File: config.mk
export PLATFORM = asap7
export DESIGN_NAME = uart_transmitter
export DESIGN_NICKNAME = d
export VERILOG_FILES = /design/src/rtl/uart_pkg.sv /design/src/rtl/uart_tx_fifo.sv /design/src/rtl/uart_transmitter.sv
export SDC_FILE = /design/constraint.sdc
export NUM_CORES = 1
export LEC_CHECK = 0
export BUFFER_PORTS_ARGS = -buffer_cell BUFx2_ASAP7_75t_R
export CORE_ASPECT_RATIO = 1.5
export CORE_MARGIN = 1
export CORE_UTILIZATION = 67
export CORNER = BC
export CTS_BUF_LIST = BUFx8_ASAP7_75t_R BUFx16f_ASAP7_75t_R
export CTS_CLUSTER_DIAMETER = 10
export DETAILED_ROUTE_END_ITERATION = 8
export GPL_TIMING_DRIVEN = 0
export PLACE_DENSITY = 0.86
export SLEW_MARGIN = 20
export SYNTH_ARGS = -nofsm -noshare
export SYNTH_HDL_FRONTEND = slang
export SYNTH_SLANG_ARGS = --single-unit
File: constraint.sdc
# times in ps, capacitances in fF
create_clock -name clk -period 465 [get_ports clk]
set_clock_uncertainty 10 [all_clocks]
set_input_delay 93 -clock clk [delete_from_list [all_inputs] [get_ports clk]]
set_output_delay 93 -clock clk [all_outputs]
set_load 3 [all_outputs]
File: src/rtl/uart_pkg.sv
// Shared UART definitions: bit-rate default, frame data width and the
// transmit serializer state encoding (also intended for the receiver).
package uart_pkg;

  localparam int unsigned UART_BAUD_DIV_DEFAULT = 434;
  localparam int unsigned UART_DATA_BITS        = 8;

  typedef enum logic [1:0] {
    ST_IDLE  = 2'd0,
    ST_START = 2'd1,
    ST_DATA  = 2'd2,
    ST_STOP  = 2'd3
  } uart_tx_state_t;

endpackage

File: src/rtl/uart_tx_fifo.sv
// Synchronous FIFO with registered occupancy count; depth must be a power of
// two so the pointers wrap naturally.
module uart_tx_fifo #(
  parameter int unsigned DEPTH = 16,
  parameter int unsigned WIDTH = 8
) (
  input  logic                       clk,
  input  logic                       rst_n,
  input  logic                       i_push,
  input  logic [WIDTH-1:0]           i_wr_data,
  input  logic                       i_pop,
  output logic [WIDTH-1:0]           o_rd_data,
  output logic                       o_full,
  output logic                       o_empty,
  output logic [$clog2(DEPTH):0]     o_count
);

  localparam int unsigned AW = $clog2(DEPTH);
  localparam int unsigned CW = AW + 1;

  logic [WIDTH-1:0] r_mem [DEPTH];
  logic [AW-1:0]    r_wr_ptr;
  logic [AW-1:0]    r_rd_ptr;
  logic [CW-1:0]    r_count;
  logic             w_full;
  logic             w_empty;
  logic             w_push;
  logic             w_pop;

  assign w_full  = (r_count == CW'(DEPTH));
  assign w_empty = (r_count == '0);
  assign w_push  = i_push && !w_full;
  assign w_pop   = i_pop && !w_empty;

  // Pointer and occupancy bookkeeping; simultaneous push/pop leaves count unchanged.
  always_ff @(posedge clk or negedge rst_n) begin
    if (!rst_n) begin
      r_wr_ptr <= '0;
      r_rd_ptr <= '0;
      r_count  <= '0;
    end else begin
      if (w_push) r_wr_ptr <= r_wr_ptr + AW'(1);
      if (w_pop)  r_rd_ptr <= r_rd_ptr + AW'(1);
      case ({w_push, w_pop})
        2'b10:   r_count <= r_count + CW'(1);
        2'b01:   r_count <= r_count - CW'(1);
        default: r_count <= r_count;
      endcase
    end
  end

  always_ff @(posedge clk) begin
    if (w_push) r_mem[r_wr_ptr] <= i_wr_data;
  end

  assign o_rd_data = r_mem[r_rd_ptr];
  assign o_full    = w_full;
  assign o_empty   = w_empty;
  assign o_count   = r_count;

endmodule

File: src/rtl/uart_transmitter.sv
// Buffered 8N1 UART transmitter: byte FIFO feeding a start/data/stop
// serializer with a registered, idle-high line output.
module uart_transmitter
  import uart_pkg::*;
#(
  parameter int unsigned BAUD_DIV   = UART_BAUD_DIV_DEFAULT,
  parameter int unsigned FIFO_DEPTH = 16
) (
  input  logic                          clk,
  input  logic                          rst_n,
  input  logic [UART_DATA_BITS-1:0]     tx_data,
  input  logic                          tx_valid,
  output logic                          tx_ready,
  output logic                          uart_tx,
  output logic                          busy,
  output logic [$clog2(FIFO_DEPTH):0]   fifo_count
);

  localparam int unsigned CNT_W = $clog2(BAUD_DIV);
  localparam int unsigned DW    = UART_DATA_BITS;
  localparam logic [CNT_W-1:0] BAUD_RELOAD = CNT_W'(BAUD_DIV - 1);
  localparam logic [2:0]       LAST_BIT    = 3'(DW - 1);

  uart_tx_state_t     r_state;
  logic [CNT_W-1:0]   r_baud_cnt;
  logic [2:0]         r_bit_idx;
  logic [DW-1:0]      r_shift;
  logic               r_uart_tx;

  logic               w_push;
  logic               w_pop;
  logic               w_bit_done;
  logic [DW-1:0]      w_fifo_head;
  logic               w_fifo_full;
  logic               w_fifo_empty;
  logic [$clog2(FIFO_DEPTH):0] w_fifo_count;

  assign w_push     = tx_valid && tx_ready;
  assign w_bit_done = (r_baud_cnt == '0);
  // Pop when idle, or at the end of a stop bit so the next start follows with no gap.
  assign w_pop      = !w_fifo_empty &&
                      ((r_state == ST_IDLE) || ((r_state == ST_STOP) && w_bit_done));

  uart_tx_fifo #(
    .DEPTH (FIFO_DEPTH),
    .WIDTH (DW)
  ) u_fifo (
    .clk       (clk),
    .rst_n     (rst_n),
    .i_push    (w_push),
    .i_wr_data (tx_data),
    .i_pop     (w_pop),
    .o_rd_data (w_fifo_head),
    .o_full    (w_fifo_full),
    .o_empty   (w_fifo_empty),
    .o_count   (w_fifo_count)
  );

  // Serializer: the line register is loaded with the value of the bit being entered.
  always_ff @(posedge clk or negedge rst_n) begin
    if (!rst_n) begin
      r_state    <= ST_IDLE;
      r_baud_cnt <= '0;
      r_bit_idx  <= '0;
      r_shift    <= '0;
      r_uart_tx  <= 1'b1;
    end else begin
      case (r_state)
        ST_IDLE: begin
          r_uart_tx <= 1'b1;
          if (!w_fifo_empty) begin
            r_shift    <= w_fifo_head;
            r_baud_cnt <= BAUD_RELOAD;
            r_uart_tx  <= 1'b0;
            r_state    <= ST_START;
          end
        end
        ST_START: begin
          if (w_bit_done) begin
            r_baud_cnt <= BAUD_RELOAD;
            r_bit_idx  <= '0;
            r_uart_tx  <= r_shift[0];
            r_state    <= ST_DATA;
          end else begin
            r_baud_cnt <= r_baud_cnt - CNT_W'(1);
          end
        end
        ST_DATA: begin
          if (w_bit_done) begin
            r_baud_cnt <= BAUD_RELOAD;
            r_shift    <= {1'b0, r_shift[DW-1:1]};
            if (r_bit_idx == LAST_BIT) begin
              r_uart_tx <= 1'b1;
              r_state   <= ST_STOP;
            end else begin
              r_uart_tx <= r_shift[1];
              r_bit_idx <= r_bit_idx + 3'd1;
            end
          end else begin
            r_baud_cnt <= r_baud_cnt - CNT_W'(1);
          end
        end
        ST_STOP: begin
          if (w_bit_done) begin
            if (!w_fifo_empty) begin
              r_shift    <= w_fifo_head;
              r_baud_cnt <= BAUD_RELOAD;
              r_uart_tx  <= 1'b0;
              r_state    <= ST_START;
            end else begin
              r_uart_tx <= 1'b1;
              r_state   <= ST_IDLE;
            end
          end else begin
            r_baud_cnt <= r_baud_cnt - CNT_W'(1);
          end
        end
        default: begin
          r_uart_tx <= 1'b1;
          r_state   <= ST_IDLE;
        end
      endcase
    end
  end

  assign uart_tx    = r_uart_tx;
  assign tx_ready   = !w_fifo_full;
  assign busy       = (r_state != ST_IDLE) || !w_fifo_empty;
  assign fifo_count = w_fifo_count;

endmodule

==> out/metrics.csv, run 1 <==
metric,value,unit
cts_tree,done,
syn_to_final_growth,12.3,%
die_w,12.6,µm
clockBufferDepth,2,
relSlewSlack,56.7,%
rr_startpoint,r_baud_cnt[1],
min_from,r_shift[5],
crit_slowest_cell,DFFASRHQNx1,
ios,19,
utilization,77.1,%
dp_hpwl,1710,µm
core-area,166,µm²
cts_buffers,17,
synth_comb_area_leader,compound AO/OA/AOI/OAI gates,
grt_pass1_wl,3690,µm
fmax,3090,MHz
end_kind,primary output,
routedWlPerCell,2.23,µm
hold_class,reg2reg,
drtAntennaViolNets,0,
cp.required,362,ps
worstPathCellList,AND4x1 > BUFx3 > AND2x2 > NAND2x1 > BUFx2,
cpPeakStageDelay,54,ps
drt_iter0_drc,178,
r2r_cells,8,
synth_fa_ha_area_share,0.295,%
synth_xor_area_share,1.73,%
gp_congestion,0.605,
numPortBuffers,18,
reg2reg_to,u_fifo.o_count[2],
hold_slack,29.5,ps
postCtsHoldBufs,0,
synth_compound_area_share,24.0,%
via_per_inst,7.41,
drive_gt1_share,28.5,%
drv_cap,0,
synth_most_common_cell,AO21x1,
cts_setup_buffers,0,
syn_inst,835,
syn-cell-area,114,µm²
yosys-top-cells-count,"166 x AO21x1, 128 x DFFHQNx1, 105 x NOR2x1",
yosys_register_bits,164,
synth_top_area_cell,DFFHQNx1,
startpoint,u_fifo.o_count[2],
yosysSeqAreaShare,44.8,%
numClockSinks,164,
antenna_cells,0,
grt_pass1_vias,7346,
start_util,68.7,%
dieArea,227,µm²
grt_util_all_layers,12.6,%
vdd_ir_drop_max,7.13,mV
avgSynthCellArea,0.136,µm²
ys_types,40,
hold_depth,1,
fin_ws,142,ps
power_leakage,78.0,nW
fill_cells,764,
fp.dieH,18.0,µm
hold_end,r_shift[5],
critPathLaunchType,flip-flop,
dp_cells,1004,
synth.area.top_cells,"DFFHQNx1 33%, AO21x1 13%, DFFASRHQNx1 12%",
crit_type,reg2out,
fin_crit_sh,69.6,%
cts_root_buf,BUFx8,
wl,2310,µm
setup_viol,0,
async_reset_ff_share,22.0,%
crit_fanout,6,
cts_resized,0,
rsz0062_at_grt,false,
dr.pass1.iters,4,
setup_tns,0,ps
via_count,7676,
yosys_warnings,1,
clock_latency,61,ps
rows,58,
pre_cts_slack,181,ps
route.detailed.drc,0,
htree_levels,4,
hold_viol_final,0,
synth_flop_cell,DFFHQNx1,
status,completed,
cts.clk_slew.worst_paths,11,ps
grt-ovfl-total,0,
layout.cells.non_filler,1036,
grt_max_degree,37,
synth_top_area_share,32.8,%
p_per_area,19600,nW/µm²
nNetsFinal,919,
r2r_slack,174,ps
synthSimpleGateAreaFrac,23.2,%
slew_violations,0,
cp_data_arrival_time,220,ps
max_slew.worst_pin.slew,139,ps
fin_crit,323,ps
metrics by stage:
stage / area [µm²] / power, mW
3_3_place_gp: 120 / 1.86
3_5_place_dp: 120 / 1.88
5_1_grt: 128 / 2.57
2_1_floorplan: 115 / 1.79
6_report: 128 / 2.51
4_1_cts: 128 / 2.50
critical path: cells and delay by family, from the launching register on:
kind | cells | cell delay, ps
and+or+nand+nor | 3 | 65
DFF | 1 | 54
buffers and inverters | 2 | 40
final cells by class:
class | count | area [µm²] | share of cell area, %
Sequential cell | 164 | 51.0 | 39.9
Clock inverter | 14 | 2.32 | 1.81
Buffer | 61 | 5.39 | 4.22
Inverter | 31 | 1.39 | 1.08
Multi-Input combinational cell | 578 | 56.0 | 43.8
Tap cell | 116 | 3.38 | 2.65
Tie cell | 36 | 1.57 | 1.23
Timing Repair Buffer | 18 | 1.31 | 1.03
Clock buffer | 18 | 5.48 | 4.29
how the worst max path moves through the flow:
stage	endpoint	slack, ps	depth (start not counted)
detailed placement	u_fifo.o_count[2]	181	8
floorplan	u_fifo.o_count[2]	198	9
CTS	busy	142	5
global placement	u_fifo.r_mem[10][7]	182	9
global route	busy	137	5
finish	busy	142	5
report_power, final:
| group | leakage (nW) | switching, mW | internal [mW] |
|---|---|---|---|
| sequential | 23.3 | 0.171 | 0.935 |
| combinational | 47.9 | 0.321 | 0.454 |
| clock | 6.71 | 0.264 | 0.362 |
| total | 78.0 | 0.755 | 1.75 |
cells in the final DEF (no fill, tap or decap), types with 4 or more instances in the layout:
cell type and n:
OA21x2 40, BUFx2 60, OA211x2 13, AND2x2 71, AO21x1 166, AND4x1 6, BUFx3 7, OR2x2 4
DFFASRHQNx1 36, INVx1 30, AO221x1 6, NOR2x1 105, NAND2x1 57, OAI21x1 4, OR3x1 18, OAI22x1 10
AND3x1 16, TIEHIx1 36, BUFx6f 11, AO32x1 4, INVx5 5, XNOR2x2 9, BUFx16f 16, DFFHQNx1 128
AO22x1 21, AOI21x1 4
registers in the layout (all words and copies together) (netlist names):
signal,cells
r_bit_idx,3
u_fifo.o_count,5
u_fifo.r_wr_ptr,4
r_state,2
u_fifo.r_mem,128
uart_tx,1
r_baud_cnt,9
r_shift,8
u_fifo.r_rd_ptr,4
layer usage:
metal  up-vias  global-route usage, %  routed length [µm]
M1        2937                      -                   -
M2        4236                   24.9                 750
M3         438                   29.0                1280
M4          65                   2.15                 166
M5           0                   4.68                 106
M6           0                      0                   0
M7           -                      0                   0
cell families after synthesis:
kind of cell / count (synthesis)
AND/OR/NAND/NOR: 291
AO/OA/AOI/OAI: 273
XOR/XNOR: 12
buffers and inverters: 92
flip-flops: 164
adder cells (fa/ha/maj): 2
other: 1
No activity file was read; power rests on OpenSTA's default activity.
==> inputs of run 2 (changes only) <==
--- a/config.mk
+++ b/config.mk
@@ -5,16 +5,17 @@
 export SDC_FILE = /design/constraint.sdc
 export NUM_CORES = 1
 export LEC_CHECK = 0
+export ABC_AREA = 1
 export BUFFER_PORTS_ARGS = -buffer_cell BUFx2_ASAP7_75t_R
 export CORE_ASPECT_RATIO = 1.5
 export CORE_MARGIN = 1
-export CORE_UTILIZATION = 67
+export CORE_UTILIZATION = 63
 export CORNER = BC
 export CTS_BUF_LIST = BUFx8_ASAP7_75t_R BUFx16f_ASAP7_75t_R
 export CTS_CLUSTER_DIAMETER = 10
 export DETAILED_ROUTE_END_ITERATION = 8
 export GPL_TIMING_DRIVEN = 0
-export PLACE_DENSITY = 0.86
+export PLACE_DENSITY = 0.81
 export SLEW_MARGIN = 20
 export SYNTH_ARGS = -nofsm -noshare
 export SYNTH_HDL_FRONTEND = slang
==> constraint.sdc (replaced) <==
# times in ps, capacitances in fF
create_clock -name clk -period 330 [get_ports clk]
set_clock_uncertainty 10 [all_clocks]
set_input_delay 66 -clock clk [delete_from_list [all_inputs] [get_ports clk]]
set_output_delay 66 -clock clk [all_outputs]
set_load 3 [all_outputs]
==> run 2 against run 1 <==
Effect of this change:
- combinational power is 38% higher
- count of clock-buffer cells in the layout is 2 higher
- largest cell class unchanged
- final area is 3.6% higher
- register-to-register slack worse by 160 ps
- routed wire length is 6.8% higher
- first-iteration DRC count is 25% lower
- largest power group unchanged
- power is 39% higher
==> out/metrics.csv, run 2 <==
metric,value,unit,change
clockBufferDepth,2,,unchanged
power,3.47,mW,+39%
slew_violations,0,,unchanged
syn-cell-area,118,µm²,+3.9%
via_count,7835,,+2.1%
htree_levels,4,,unchanged
cts.clk_slew.worst_paths,11,ps,about the same
ys_types,30,,-25%
synth_top_area_share,31.6,%,-1.2 points
wl_m4,188,µm,+13%
grt_max_degree,37,,unchanged
power_leakage,87.0,nW,+12%
critPathLaunchType,flip-flop,,
top_regs,"u_fifo.r_mem x128, r_baud_cnt x9, r_shift x8",,
vdd_ir_drop_max,11.7,mV,+64%
layout.cells.non_filler,1079,,+4.2%
top_register,u_fifo.r_mem,,
p_per_area,26200,nW/µm²,+34%
critPathBufInv,4,,+2
cp_data_arrival_time,354,ps,+134 ps
cp.required,364,ps,+2 ps
layout_commonest_cell,NAND2x1,,
max_slew.worst_pin.slew,127,ps,-12.0 ps
cts_root_buf,BUFx8,,
route.detailed.drc,0,,unchanged
cts_tree,done,,
hold_viol_final,0,,unchanged
async_reset_ff_share,22.0,%,unchanged
dp_hpwl,1860,µm,+8.4%
syn_to_final_growth,12.0,%,
numPortBuffers,18,,unchanged
cpLargestDelayFamily,simple AND/OR/NAND/NOR gates,,
yosys_register_bits,164,,unchanged
dieArea,248,µm²,+9.1%
hold_class,in2async,,
nNetsFinal,956,,+4.0%
crit_fanout,6,,unchanged
drt_iter0_drc,133,,-25%
syn_inst,871,,+4.3%
largest_register_ffs,128,,unchanged
avgSynthCellArea,0.136,µm²,-0.37%
synth_flop_cell,DFFHQNx1,,
yosys-top-cells-count,"167 x NAND2x1, 154 x AO21x1, 135 x OA21x2",,
cts_buffers,17,,unchanged
synth.area.top_cells,"DFFHQNx1 32%, NAND2x1 12%, OA21x2 12%",,
drtAntennaViolNets,0,,unchanged
setup_viol,0,,unchanged
gp_congestion,0.607,,+0.41%
fp.dieH,18.8,µm,+4.6%
fin_crit,321,ps,
rows,61,,+5.2%
relSlewSlack,60.4,%,+3.8 points
crit_type,reg2reg,,
utilization,72.3,%,-4.8 points
cpPeakStageDelay,50,ps,-4 ps
setup_tns,0,ps,unchanged
final_cell_mix,"167 x NAND2x1, 154 x AO21x1, 135 x OA21x2, 128 x DFFHQNx1, 52 x BUFx2",,
wl,2460,µm,+6.8%
synth_most_common_cell,NAND2x1,,
fill_cells,913,,+20%
yosysSeqAreaShare,43.1,%,-1.7 points
grt-ovfl-total,0,,unchanged
yosys_warnings,1,,unchanged
crit_slowest_cell,DFFASRHQNx1,,
start_util,64.6,%,-4.1 points
dp_cells,1046,,+4.2%
worstPathCellList,INVx2 > NOR2x1 > NOR2x1 > OAI21x1 > INVx1 > NAND3x1 > INVx1 > FAx1 > INVx1 > AOI21x1 > NOR2x1 > NAND2x1 > XOR2x2,,
rsz0062_at_grt,false,,
wl_m2,812,µm,+8.3%
drv_cap,0,,unchanged
routedWlPerCell,2.28,µm,+2.5%
numClockSinks,164,,unchanged
grt_pass1_vias,7441,,+1.3%
dr.pass1.iters,4,,unchanged
antenna_cells,0,,unchanged
hold_slack,11.3,ps,-18.2 ps
end_kind,flip-flop,,
drive_gt1_share,30.3,%,+1.8 points
ios,19,,unchanged
fmax,3120,MHz,
die_w,13.2,µm,+4.3%
core-area,183,µm²,+11%
wl_m3,1410,µm,+9.9%
grt_util_all_layers,12.4,%,-0.20 points
clock_latency,62,ps,about the same
synth_top_area_cell,DFFHQNx1,,
via_per_inst,7.26,,-2.0%
status,completed,,
grt_pass1_wl,3830,µm,+3.9%
fin_crit_sh,97.1,%,
## run 2: changes by cell type after synthesis, sizes merged, moves of 7 or more
cell   before  now
XOR2        0   14
NAND2      58  185
NOR2      106   36
AO21      167  154
XNOR2      12    0
OA21       40  135
OAI21       4   37
OR3        18    0
AO22       21    0
OAI22      10    3
OA211      13    2
INV        31   39
BUF        61   51
AND2       74   11
## run 2: worst paths after layout
kind                         startpoint  slack [ps]  cells after the start            endpoint
max in group asynchronous         rst_n         231                      1             uart_tx
min                               rst_n          11                      1   u_fifo.o_count[1]
max                          r_state[1]           9                     13   u_fifo.o_count[4]
max reg2reg                  r_state[1]           9                     13   u_fifo.o_count[4]
min in group clk             tx_data[5]          19                      2  u_fifo.r_mem[8][5]
min reg2reg                r_bit_idx[2]          33                      1        r_bit_idx[2]
## run 2: area by class of cell
class	count	area, µm²	area share (%)
multi-input cells	616	60.5	45.7
repair buffers	19	1.40	1.06
flip-flops and latches	164	51.0	38.5
well taps	122	3.56	2.69
inverters	39	1.79	1.35
clock inverters	12	1.52	1.14
clock buffers	20	6.12	4.62
tie cells	36	1.57	1.19
plain buffers	51	5.02	3.79
## run 2: kinds of logic (layout without fill, tap and decap cells)
| family | Yosys count | after routing | share of synthesized area, % |
|---|---|---|---|
| xor+xnor | 14 | 14 | 1.90 |
| fa+ha+maj | 1 | 1 | 0.173 |
| compound gates | 342 | 342 | 28.4 |
| buf+inv | 90 | 141 | 5.76 |
| other cells | 1 | 36 | 0.0370 |
| simple gates | 259 | 259 | 20.6 |
| flops | 164 | 164 | 43.1 |
## run 2: per-stage QoR
step	setup slack, ps	instance area (µm²)
after global placement	4.19	125
after global routing	0.177	132
after floorplan	26.4	120
after detailed placement	0.594	125
final	9.48	132
after CTS	4.94	132
## run 2: timing repair
| item | in CTS | in global routing |
|---|---|---|
| setup buffers | 1 | 0 |
| hold endpoints to repair | 0 | 0 |
| pin swaps | 1 | 1 |
| gates resized for setup | 0 | 1 |
| hold buffers | 0 | 0 |
| endpoints found under the setup margin | 1 | 2 |
## run 2: layer usage
| layer | vias up | global-route usage (%) | share of wire [%] |
|---|---|---|---|
| M1 | 3023 | - | - |
| M2 | 4381 | 25.0 | 33 |
| M3 | 393 | 29.5 | 57 |
| M4 | 38 | 2.29 | 7.6 |
| M5 | 0 | 2.87 | 2.2 |
| M6 | 0 | 0 | 0 |
| M7 | - | 0 | 0 |
## run 2: power breakdown
group | switching [mW] | total [mW] | internal [mW] | leakage, nW
registers | 0.230 | 1.49 | 1.26 | 22.1
logic | 0.473 | 1.07 | 0.600 | 57.9
clock network | 0.356 | 0.911 | 0.554 | 7.02
total | 1.06 | 3.47 | 2.41 | 87.0
## run 2: worst register-to-register path: cells and delay by family, from the launching register on
family | cells | stage delay, ps
adder cells (fa/ha/maj) | 1 | 25
XOR/XNOR | 1 | 24
buffers and inverters | 4 | 66
flip-flops | 1 | 50
AO/OA/AOI/OAI | 2 | 37
AND/OR/NAND/NOR | 5 | 94
